<file path="src/rtl/vmm_result_reader.sv">
`timescale 1ns/1ps
// vmm_result_reader: steps the VMM result port one element at a time and streams each element,
// tagged with its (row,col), over valid/ready while keeping a wrapping checksum and a sticky index check.
// Latency: REQ->valid 2 cycles, one element per 3 cycles with ready high; a stalled sink holds SEND.

module vmm_result_reader #(
   parameter int         L        = 5,
   parameter int         N        = 5,
   parameter logic [2:0] RD_STATE = 3'd4,
   parameter int         CSUM_W   = 16
) (
   input  logic              vmm_clk,
   input  logic              rst_,
   input  logic              start_i,
   input  logic [2:0]        vmm_state_i,
   input  logic [9:0]        vmm_out_i,
   input  logic [L-1:0]      vmm_i,
   input  logic [N-1:0]      vmm_j,
   output logic              next_o,
   output logic              done_o,
   output logic              elem_valid_o,
   input  logic              elem_ready_i,
   output logic [9:0]        elem_data_o,
   output logic [L-1:0]      elem_row_o,
   output logic [N-1:0]      elem_col_o,
   output logic              elem_last_o,
   output logic              busy_o,
   output logic [CSUM_W-1:0] checksum_o,
   output logic              idx_err_o
);

   localparam int CNT_W = $clog2(L*N+1);
   // The add is done at least element-wide so a checksum narrower than the data still wraps mod 2^CSUM_W.
   localparam int SUM_W = (CSUM_W > 10) ? CSUM_W : 10;

   typedef enum logic [2:0] {
      S_IDLE,
      S_REQ,
      S_WAIT,
      S_SEND,
      S_FIN
   } state_t;

   state_t           state;
   logic [CNT_W-1:0] count;
   logic [L-1:0]     exp_row;
   logic [N-1:0]     exp_col;
   logic [SUM_W-1:0] sum_wide;

   assign sum_wide = SUM_W'(checksum_o) + SUM_W'(elem_data_o);

   // Readout sequencer: every output is registered so strobes to the VMM are glitch-free.
   always_ff @(posedge vmm_clk or negedge rst_) begin
      if (!rst_) begin
         state        <= S_IDLE;
         count        <= '0;
         exp_row      <= '0;
         exp_col      <= '0;
         next_o       <= 1'b0;
         done_o       <= 1'b0;
         elem_valid_o <= 1'b0;
         elem_data_o  <= '0;
         elem_row_o   <= '0;
         elem_col_o   <= '0;
         elem_last_o  <= 1'b0;
         busy_o       <= 1'b0;
         checksum_o   <= '0;
         idx_err_o    <= 1'b0;
      end else begin
         case (state)
            S_IDLE: begin
               // Results from the previous readout stay visible until a start is accepted.
               if (start_i && vmm_state_i == RD_STATE) begin
                  state      <= S_REQ;
                  next_o     <= 1'b1;
                  busy_o     <= 1'b1;
                  count      <= '0;
                  exp_row    <= '0;
                  exp_col    <= '0;
                  checksum_o <= '0;
                  idx_err_o  <= 1'b0;
               end
            end
            S_REQ: begin
               // The VMM registers the element on this edge; its index is the one being stepped out.
               next_o     <= 1'b0;
               elem_row_o <= vmm_i;
               elem_col_o <= vmm_j;
               if (vmm_i != exp_row || vmm_j != exp_col)
                  idx_err_o <= 1'b1;
               state      <= S_WAIT;
            end
            S_WAIT: begin
               elem_data_o  <= vmm_out_i;
               elem_valid_o <= 1'b1;
               elem_last_o  <= (count == CNT_W'(L*N-1));
               state        <= S_SEND;
            end
            S_SEND: begin
               if (elem_ready_i) begin
                  elem_valid_o <= 1'b0;
                  elem_last_o  <= 1'b0;
                  checksum_o   <= sum_wide[CSUM_W-1:0];
                  count        <= count + CNT_W'(1);
                  if (exp_col == N'(N-1)) begin
                     exp_col <= '0;
                     exp_row <= exp_row + L'(1);
                  end else begin
                     exp_col <= exp_col + N'(1);
                  end
                  if (elem_last_o) begin
                     state  <= S_FIN;
                     done_o <= 1'b1;
                  end else begin
                     state  <= S_REQ;
                     next_o <= 1'b1;
                  end
               end
            end
            S_FIN: begin
               done_o <= 1'b0;
               busy_o <= 1'b0;
               state  <= S_IDLE;
            end
            default: state <= S_IDLE;
         endcase
      end
   end

endmodule

</file>
<file path="config.mk">
export PLATFORM = asap7
export DESIGN_NAME = vmm_result_reader
export DESIGN_NICKNAME = d
export VERILOG_FILES = /design/src/rtl/vmm_result_reader.sv
export SDC_FILE = /design/constraint.sdc
export NUM_CORES = 1
export LEC_CHECK = 0
export BUFFER_PORTS_ARGS = -buffer_cell BUFx4_ASAP7_75t_R
export CAP_MARGIN = 10
export CORE_ASPECT_RATIO = 1.2
export CORE_MARGIN = 2
export CORE_UTILIZATION = 44
export CORNER = WC
export DETAILED_ROUTE_END_ITERATION = 16
export PLACE_DENSITY = 0.69
export SLEW_MARGIN = 25
export SYNTH_ARGS = -nofsm -noshare
export SYNTH_HDL_FRONTEND = slang
export SYNTH_SLANG_ARGS = --single-unit
</file>
<file path="constraint.sdc">
# times in ps, capacitances in fF
create_clock -name vmm_clk -period 430 [get_ports vmm_clk]
set_input_delay 64.5 -clock vmm_clk [delete_from_list [all_inputs] [get_ports vmm_clk]]
set_output_delay 64.5 -clock vmm_clk [all_outputs]
set_load 5 [all_outputs]
</file>
# Word-level counts from Yosys, hierarchy flattened
# Index checks and enable logic that the tools add are counted.
[word_totals]
n_memories = 0
latch_bits = 0
ramBits = 0
word_cells = 80
output_inout_bits = 42
rom_bits = 0
ff_bits = 60
[op_classes]
bitwise_logic = 0
add_sub_neg = 4
n_div = 0
shift = 0
order_cmp = 0
n_mul = 0
n_mux = 30
n_reduce_logical = 17
n_eq_ne = 15
[ops]
columns = ["operator", "n"]
rows = [
  ["2-to-1 mux 16 bit", 2],
  ["one-hot mux 16 bit (2 select lines)", 1],
  ["2-to-1 mux 5 bit", 6],
  ["one-hot mux 5 bit (2 select lines)", 3],
  ["adder 16 x 10 -> 16 bit", 1],
  ["adder 5 x 1 -> 5 bit, second input constant", 3],
  ["!= test 2 bit, second input constant", 6],
  ["one-hot mux 3 bit (4 select lines)", 1],
  ["!= test 5 bit", 2],
  ["one-hot mux 1 bit (2 select lines)", 5],
  ["nonzero test 2 bit", 5],
  ["2-to-1 mux 3 bit", 3],
  ["AND reduction 3 bit", 3],
  ["2-to-1 mux 1 bit", 8],
  ["AND reduction 4 bit", 2],
  ["equality test 3 x 2 -> 1 bit, second input constant", 2],
  ["equality test 3 bit, second input constant", 2],
  ["AND reduction 2 bit", 3],
  ["equality test 5 x 3 -> 1 bit, second input constant", 1],
  ["equality test 5 bit, second input constant", 1],
  ["equality test 3 x 1 -> 1 bit, second input constant", 1],
  ["logical NOT 3 bit", 1],
  ["one-hot mux 1 bit (3 select lines)", 1],
  ["nonzero test 3 bit", 1],
  ["2 further kinds", 2],
]

# Logic depth before layout (Yosys ltp)
# Gate-level depths: netlist of the first run.
[logic_depth]
word_depth = 4
depth_mapped = 8
depth_no_buf = 8

# Worst setup path before layout of the first run
# No wires, ideal clock.
[synth_timing]
path_type = "reg-to-reg"
startpoint = "register checksum_o[1]"
endpoint = "register checksum_o[14]"
required_ps = 391.3
period_less_slack_ps = 539.5
slack_ps = -109.5
arrival_ps = 500.8
path_stages_with_launch = 9
path_buffers = 0
setup_ps = 38.7
path_cell_list = "DFFASRHQNx1 -> INVx1 -> FAx1 -> MAJx2 -> OA221x2 -> OA31x2 -> OA22x2 -> OR3x1 -> AOI22x1"
[synth_via]
elab_chain_cells = 3
[synth_rtl]
columns = ["element", "line_no", "source"]
rows = [
  ["start: declaration", "28", "output logic [CSUM_W-1:0] checksum_o,"],
  ["start signal: assignment", "103", "checksum_o <= sum_wide[CSUM_W-1:0];"],
  ["adder 16 x 10 -> 16 bit", "50", "assign sum_wide = SUM_W'(checksum_o) + SUM_W'(elem_data_o);"],
  ["2-to-1 mux 16 bit", "100", "if (elem_ready_i) begin"],
  ["one-hot mux 16 bit (2 select lines)", "70", "case (state)"],
]
# Every way passes these cells. The select of a mux whose other input is x is not followed.
# A chain may end at the register's enable or synchronous reset.

# Final worst setup path of the first run
[layout_timing]
startpoint = "register elem_data_o[0]"
endpoint = "register checksum_o[14]"
[layout_via]
elab_chain_cells = 3
[layout_rtl]
columns = ["element", "line_no", "source"]
rows = [
  ["start: declaration", "23", "output logic [9:0] elem_data_o,"],
  ["start signal: assignment", "94", "elem_data_o <= vmm_out_i;"],
  ["adder 16 x 10 -> 16 bit", "50", ""],
  ["2-to-1 mux 16 bit", "100", ""],
  ["one-hot mux 16 bit (2 select lines)", "70", ""],
]
# Every way passes these cells. The select of a mux whose other input is x is not followed.

==> flow_summary.yaml, run 1 <==
routing:
  drc: 0
  vias: 4173
  wl_um: 1190
  drt_iter0_drc: 89
  via_per_inst: 6.24
  first_pass_iters: 2
  routedWlPerCell_um: 1.78
  ant_nets: 0
worst_hold_path:
  hold_path_class: "input port to flop"
die:
  num_rows: 44
  die_area_um2: 225
  die_x_um: 14.0
  core_um2: 119
  boundaryPins: 69
  die_h_um: 16.1
  start_util_pct: 44.9
grt:
  grt_pass1_wl_um: 1920
  grt_pass1_vias: 3944
  grt_overflow: 0
  grt_usage_pct: 6.49
  grt_max_degree: 61
finish:
  fin_nets: 605
  finalNonFillerCells: 669
  diodes: 0
  area_growth_syn_to_layout_pct: 36.6
  drive_gt1_share_pct: 42.9
  layout_commonest_cell: "BUFx4"
  mostFrequentLayoutCells: "BUFx4 (77), BUFx2 (63), DFFASRHQNx1 (60), TIEHIx1 (60), INVx1 (47)"
power:
  finalPower_mw: 1.01
  power_density_nw_per_um2: 13800
  vdd_drop_max_mv: 4.48
  p_leak_nw: 754
setup_path:
  worst-setup-path-type: "flop to flop"
  arrival_ps: 542
  cp.required_ps: 486
  crit_path_start_kind: "flop"
  crit_fanout: 5
  cp-end-kind: "flop"
timing:
  worstMarginPinSlew_ps: 93.1
  finalHoldViolCount: 0
  slew_headroom_pct: 70.9
  timing.final.ws_setup_ps: -56.0
  drv_slew: 0
  period_needed_ps: 486
  tns_ps: -484
  max_freq_mhz: 2060
  setup_viol: 17
  hold_ws_ps: 14.7
  clock_skew_ps: 5.64
  rsz0062_at_grt: "yes"
  post-route-period-util_pct: 113
clock_network:
  cts_buffers: 9
  ctsRootBufferMaster: "BUFx4"
  clock-sinks: 60
  cts.clk_slew.worst_paths_ps: 30
  clockBufferDepth: 2
  htreeDepth: 3
  clock_latency_ps: 89
  cts_tree: "built"
job:
  maxCapViolations: 0
synthesis:
  synthFlopType: "DFFASRHQNx1"
  yosysWarnings: 1
  synth.ff_latch_count: 60
  avgSynthCellArea_um2: 0.140
  yosysSeqAreaShare_pct: 42.7
  async_flop_share_pct: 100
  syn-instance-count: 381
  yosys.cell_types.count: 39
  syn_area_um2: 53.3
place:
  dp_cells: 639
  dp_slack_ps: -53.7
  dp_hpwl_um: 931
  gp_congestion: 0.546
  io_buffers: 68
status:
  outcome: "finished, violations left"
  violations: "setup timing"
[report_power, final]
part,switching [mW],leakage [nW],internal [mW]
Combinational,0.303,584,0.330
Clock,0.0439,31.8,0.0602
Sequential,0.0581,139,0.210
[timing repair]
item,in CTS,in global routing
pin swaps,14,9
endpoints found under the hold margin,0,4
gates resized for setup,10,6
setup buffers,8,3
endpoints found under the setup margin,28,26
hold buffers,0,2
[logic make-up after synthesis]
kind of cell,Yosys count,synth area share (%)
AO/OA/AOI/OAI,89,18.8
XOR/XNOR,24,7.25
adder cells (fa/ha/maj),8,2.11
buffers and inverters,75,7.80
flip-flops,60,42.7
other,1,0.0821
AND/OR/NAND/NOR,124,21.3
[cell usage after synthesis, types with 4 or more instances]
cell	count	area share (%)
DFFASRHQNx1	60	43
INVx1	52	4.3
AO21x1	42	6.9
NOR2x1	26	4.3
AND3x1	21	3.4
BUFx2	17	2.3
OR3x1	17	2.8
AND2x2	16	2.6
NAND2x1	16	2.6
XNOR2x2	14	4.2
OR2x2	9	1.5
XOR2x2	9	2.7
OAI21x1	8	1.8
MAJx2	7	1.7
OA21x2	7	1.3
OR4x1	7	1.3
AO32x1	5	1.1
AND4x1	4	0.77
AOI21x1	4	0.88
OA211x2	4	0.88
OA22x2	4	1.1
OAI22x1	4	1.1
[flip-flops by register name (all words and copies together) (netlist names)]
name and cells:
checksum_o 16, elem_last_o 1, exp_row 5, idx_err_o 1, count 5, elem_col_o 5, busy_o 1, exp_col 5
done_o 1, elem_data_o 10, next_o 1, state 3, elem_valid_o 1, elem_row_o 5
[stage by stage]
| step | cell area [µm²] | utilization, % |
|---|---|---|
| final | 72.8 | 61.3 |
| after global routing | 72.8 | 61.3 |
| after CTS | 71.5 | 60.2 |
| after detailed placement | 68.8 | 58.0 |
| after global placement | 68.8 | 58.0 |
| after floorplan | 56.0 | - |
[path summary, 6_finish.rpt]
path                                start             end  slack, ps  cells past startpoint
max                        elem_data_o[0]  checksum_o[14]        -56                      8
min                          vmm_out_i[3]  elem_data_o[3]         15                      2
max reg2reg                elem_data_o[0]  checksum_o[14]        -56                      8
min reg2reg                        next_o          next_o         85                      1
max in group asynchronous            rst_          busy_o        334                      4
min in group asynchronous            rst_  checksum_o[15]         26                      3
[area by class of cell]
class	count	area (µm²)
Timing Repair Buffer	149	14.0
Sequential cell	60	22.7
Clock buffer	15	1.82
Multi-Input combinational cell	245	26.7
Tap cell	88	2.57
Fill cell	612	45.9
Tie cell	60	2.62
Inverter	52	2.35
[worst max-delay path, cell delays in order (launching register included)]
cell and delay (ps):
DFFASRHQNx1 101, NOR2x1 33, FAx1 42, MAJx2 55, OA221x2 53, OA31x2 42, OA22x2 52, OR3x1 51
AOI22x1 22
[metal layers]
layer / vias up / routed length [µm] / track usage (%)
M7: - / 0 / 0
M6: 0 / 0 / 0
M5: 0 / 40 / 2.17
M4: 37 / 122 / 2.70
M3: 248 / 606 / 13.3
M2: 2278 / 420 / 13.4
M1: 1610 / - / -
No activity file was read; power rests on OpenSTA's default activity.
==> run 2, diff against run 1 <==
Clock period 430 ps to 440 ps, I/O delays scaled along.
==> flow_summary.yaml, run 2 (synthesis results as in run 1) <==
power:
  power_density_nw_per_um2: 13600
  p_comb_share_pct: 61.4
  switching_power_mw: 0.393
  p_leak_nw: 739
  vdd_drop_max_mv: 4.66
  p_seq_share_pct: 27.0
  finalPower_mw: 0.977
  clkPwrFrac_pct: 11.5
  intPower_mw: 0.583
  p_sw_share_pct: 40.2
grt:
  use_m3_pct: 13.6
  grt_use_m2_pct: 12.4
  grt.busiest_layer: "M3"
  grt_usage_pct: 6.36
  grt_max_degree: 61
  grt_pass1_vias: 3911
  grt_overflow: 0
  grt_use_m4_pct: 3.03
  grt_pass1_wl_um: 1870
setup_path:
  cp.depth: 8
  r2r_end: "checksum_o[14]"
  critPathBufInv: 0
  worst-setup-path-type: "flop to flop"
  rr_startpoint: "elem_data_o[0]"
  crit_path_start_kind: "flop"
  cp_slowest_cell: "DFFASRHQNx1"
  crit_fanout: 5
  critPathTopFamily: "compound AO/OA/AOI/OAI gates"
  crit_chain: "NOR2x1 > FAx1 > MAJx2 > OA221x2 > OA31x2 > OA22x2 > OR3x1 > AOI22x1"
  critPathMaxStageDelay_ps: 100
  rrSetupSlack_ps: -39
  arrival_ps: 536
  reg2reg_depth: 8
  cp.required_ps: 497
  cp-end-kind: "flop"
clock_network:
  htreeDepth: 3
  cts_buffers: 9
  clock-sinks: 60
  cts_tree: "built"
  ctsRootBufferMaster: "BUFx4"
  clockBufferDepth: 2
  clock_latency_ps: 90
  cts.clk_slew.worst_paths_ps: 32
routing:
  route.m4.wl_um: 132
  routedWlPerCell_um: 1.81
  first_pass_iters: 2
  drc: 0
  m3WireLength_um: 614
  ant_nets: 0
  vias: 4083
  drt-m2-wl_um: 409
  wl_um: 1190
  via_per_inst: 6.20
  drt_iter0_drc: 103
finish:
  diodes: 0
  drive_gt1_share_pct: 41.3
  reg.largest.list: "checksum_o x16, elem_data_o x10"
  finalNonFillerCells: 659
  finalInstanceArea_um2: 71.9
  layout_commonest_cell: "BUFx4"
  largest_reg_flops: 16
  regMostFlops: "checksum_o"
  area_growth_syn_to_layout_pct: 35.0
  post-route-util_pct: 60.6
  fin_nets: 594
  mostFrequentLayoutCells: "BUFx4 (77), DFFASRHQNx1 (60), TIEHIx1 (60), BUFx2 (55), INVx1 (48)"
place:
  gp_congestion: 0.537
  placed_area_um2: 67.8
  dp_hpwl_um: 919
  dp_cells: 627
  dp_slack_ps: -43.4
  io_buffers: 68
die:
  die_h_um: 16.1
  die_x_um: 14.0
  start_util_pct: 44.9
  num_rows: 44
  boundaryPins: 69
  die_area_um2: 225
  core_um2: 119
status:
  outcome: "finished, violations left"
  violations: "setup timing"
timing:
  drv_slew: 0
  worstMarginPinSlew_ps: 107
  rsz0062_at_grt: "yes"
  clock_skew_ps: 5.86
  period_needed_ps: 479
  setup_viol: 16
  timing.final.ws_setup_ps: -38.9
  slew_headroom_pct: 66.7
  post-route-period-util_pct: 109
  hold_ws_ps: 14.7
  finalHoldViolCount: 0
  tns_ps: -279
  max_freq_mhz: 2090
worst_hold_path:
  worstHoldStart: "vmm_out_i[2]"
  holdPathEnd: "elem_data_o[2]"
  hold_depth: 2
  hold_path_class: "input port to flop"
job:
  maxCapViolations: 0
[run 2: changes by cell type in the layout (fill, tap and decap cells not counted), sizes merged]
cell / before / now
BUF: 164 / 153
INV: 52 / 53
[run 2: power groups by stage]
stage	clock, mW	sequential [mW]	combinational, mW
detailed placement	0	0.267	0.584
CTS	0.114	0.264	0.597
floorplan	0	0.257	0.446
global placement	0	0.265	0.579
finish	0.113	0.264	0.600
global route	0.118	0.269	0.628
[run 2: timing repair]
action                                 CTS  global route
hold buffers                             0             2
setup endpoints to repair               22            19
gates resized for setup                 11             3
pin swaps                               11             8
setup buffers                            8             4
endpoints found under the hold margin    0             9
[run 2: worst max-delay path by stage]
stage | startpoint | to | slack (ps)
CTS | elem_data_o[0] | checksum_o[14] | -44
finish | elem_data_o[0] | checksum_o[14] | -39
global placement | checksum_o[0] | checksum_o[14] | -39
detailed placement | checksum_o[0] | checksum_o[14] | -43
floorplan | elem_data_o[1] | checksum_o[14] | -68
global route | checksum_o[0] | checksum_o[14] | -52
[run 2: area by class of cell]
class                           instances  area [µm²]
Clock inverter                          1      0.0875
Fill cell                             641        46.8
Tie cell                               60        2.62
Inverter                               52        2.33
Tap cell                               88        2.57
Multi-Input combinational cell        245        26.4
Timing Repair Buffer                  138        13.1
Clock buffer                           15        1.98
Sequential cell                        60        22.7
[run 2: metal layers]
layer  vias to the layer above  part of all wire [%]
M6                           0                     0
M2                        2212                    34
M4                          41                    11
M3                         240                    52
M5                           0                   2.9
M1                        1590                     -
M7                           -                     0
==> run 3, diff against run 2 <==
Settings changed: SKIP_CTS_REPAIR_TIMING from default to 1.
==> flow_summary.yaml, run 3 (synthesis results as in run 1) <==
timing:
  period_needed_ps: 487
  post-route-period-util_pct: 111
  slew_headroom_pct: 67.2
  finalHoldViolCount: 0
  drv_slew: 0
  timing.final.ws_setup_ps: -47.0
  max_freq_mhz: 2050
  rsz0062_at_grt: "yes"
  clock_skew_ps: 5.89
  worstMarginPinSlew_ps: 105
  setup_viol: 15
place:
  dp_hpwl_um: 919
  dp_cells: 627
  gp_congestion: 0.537
  io_buffers: 68
setup_path:
  arrival_ps: 544
  rr_startpoint: "elem_data_o[0]"
  crit_fanout: 5
  crit_path_start_kind: "flop"
  cp.required_ps: 497
  reg2reg_depth: 8
  worst-setup-path-type: "flop to flop"
  r2r_end: "checksum_o[14]"
  cp-end-kind: "flop"
  rrSetupSlack_ps: -47
finish:
  reg.largest.list: "checksum_o x16, elem_data_o x10"
  layout_commonest_cell: "BUFx4"
  diodes: 0
  fin_nets: 594
  largest_reg_flops: 16
  regMostFlops: "checksum_o"
  drive_gt1_share_pct: 41.3
  finalNonFillerCells: 659
  mostFrequentLayoutCells: "BUFx4 (77), DFFASRHQNx1 (60), TIEHIx1 (60), BUFx2 (55), INVx1 (48)"
  post-route-util_pct: 60.6
  area_growth_syn_to_layout_pct: 35.0
clock_network:
  cts_buffers: 9
  cts.clk_slew.worst_paths_ps: 31
  ctsRootBufferMaster: "BUFx4"
  clock-sinks: 60
  cts_tree: "built"
  htreeDepth: 3
  clock_latency_ps: 90
  clockBufferDepth: 2
grt:
  grt_pass1_wl_um: 1840
  grt_max_degree: 61
  grt_usage_pct: 6.26
  grt_overflow: 0
  grt_pass1_vias: 3858
die:
  num_rows: 44
  start_util_pct: 44.9
  die_h_um: 16.1
  boundaryPins: 69
  core_um2: 119
  die_area_um2: 225
  die_x_um: 14.0
power:
  clkPwrFrac_pct: 11.5
  power_density_nw_per_um2: 13600
  p_sw_share_pct: 40.2
  vdd_drop_max_mv: 4.56
  switching_power_mw: 0.393
  intPower_mw: 0.584
  p_seq_share_pct: 27.0
  p_comb_share_pct: 61.4
  finalPower_mw: 0.978
  p_leak_nw: 739
status:
  violations: "setup timing"
  outcome: "finished, violations left"
routing:
  routedWlPerCell_um: 1.81
  via_per_inst: 6.22
  drc: 0
  vias: 4101
  first_pass_iters: 2
  ant_nets: 0
  wl_um: 1190
  drt_iter0_drc: 111
worst_hold_path:
  hold_path_class: "input port to flop"
  holdPathEnd: "elem_data_o[2]"
  worstHoldStart: "vmm_out_i[2]"
  hold_depth: 2
job:
  maxCapViolations: 0
## run 3: cell counts in the layout (fill, tap and decap cells not counted)
No cell type changed its count.
## run 3: metrics by stage
step                TNS [ps]  cell area, µm²  setup WS [ps]  hold slack [ps]
floorplan               -319            56.0          -67.6             37.8
CTS                     -481            69.9          -46.1             12.7
detailed placement      -390            67.8          -43.4             86.0
global route            -490            71.9          -56.8             10.3
finish                  -326            71.9          -47.0             15.1
global placement        -325            67.8          -39.4             85.6
## run 3: area by class of cell
| cell class | instances | area [µm²] |
|---|---|---|
| clock buffer | 15 | 1.98 |
| clock inverter | 1 | 0.0875 |
| fill | 646 | 46.8 |
| inverter | 52 | 2.33 |
| multi-input combinational | 245 | 26.4 |
| sequential | 60 | 22.7 |
| tap | 88 | 2.57 |
| tie | 60 | 2.62 |
| timing repair buffer | 138 | 13.1 |
## run 3: power by group through the flow
stage / Clock [mW] / Sequential [mW] / Combinational (mW)
after floorplan: 0 / 0.257 / 0.446
after global placement: 0 / 0.265 / 0.579
after detailed placement: 0 / 0.267 / 0.584
after CTS: 0.114 / 0.264 / 0.586
after global routing: 0.118 / 0.269 / 0.629
final: 0.113 / 0.264 / 0.601
## run 3: worst max-delay path by stage
stage | slack [ps] | depth (start not counted) | to | startpoint
after floorplan | -68 | 8 | checksum_o[14] | elem_data_o[1]
after global routing | -57 | 8 | checksum_o[14] | elem_data_o[0]
after detailed placement | -43 | 8 | checksum_o[14] | checksum_o[0]
final | -47 | 8 | checksum_o[14] | elem_data_o[0]
after CTS | -46 | 8 | checksum_o[14] | elem_data_o[0]
after global placement | -39 | 8 | checksum_o[14] | checksum_o[0]
## run 3: metal layers
| layer | GRT usage, % | wire length (µm) | part of all wire (%) | up-vias |
|---|---|---|---|---|
| M1 | - | - | - | 1590 |
| M2 | 12.3 | 415 | 35 | 2250 |
| M3 | 13.3 | 612 | 51 | 225 |
| M4 | 3.05 | 130 | 11 | 36 |
| M5 | 1.71 | 34 | 2.9 | 0 |
| M6 | 0 | 0 | 0 | 0 |
| M7 | 0 | 0 | 0 | - |
## run 3: critical path, cell delays in order (launching register included)
cell         delay, ps
DFFASRHQNx1        100
NOR2x1              35
FAx1                43
MAJx2               56
OA221x2             53
OA31x2              42
OA22x2              52
OR3x1               51
AOI22x1             21
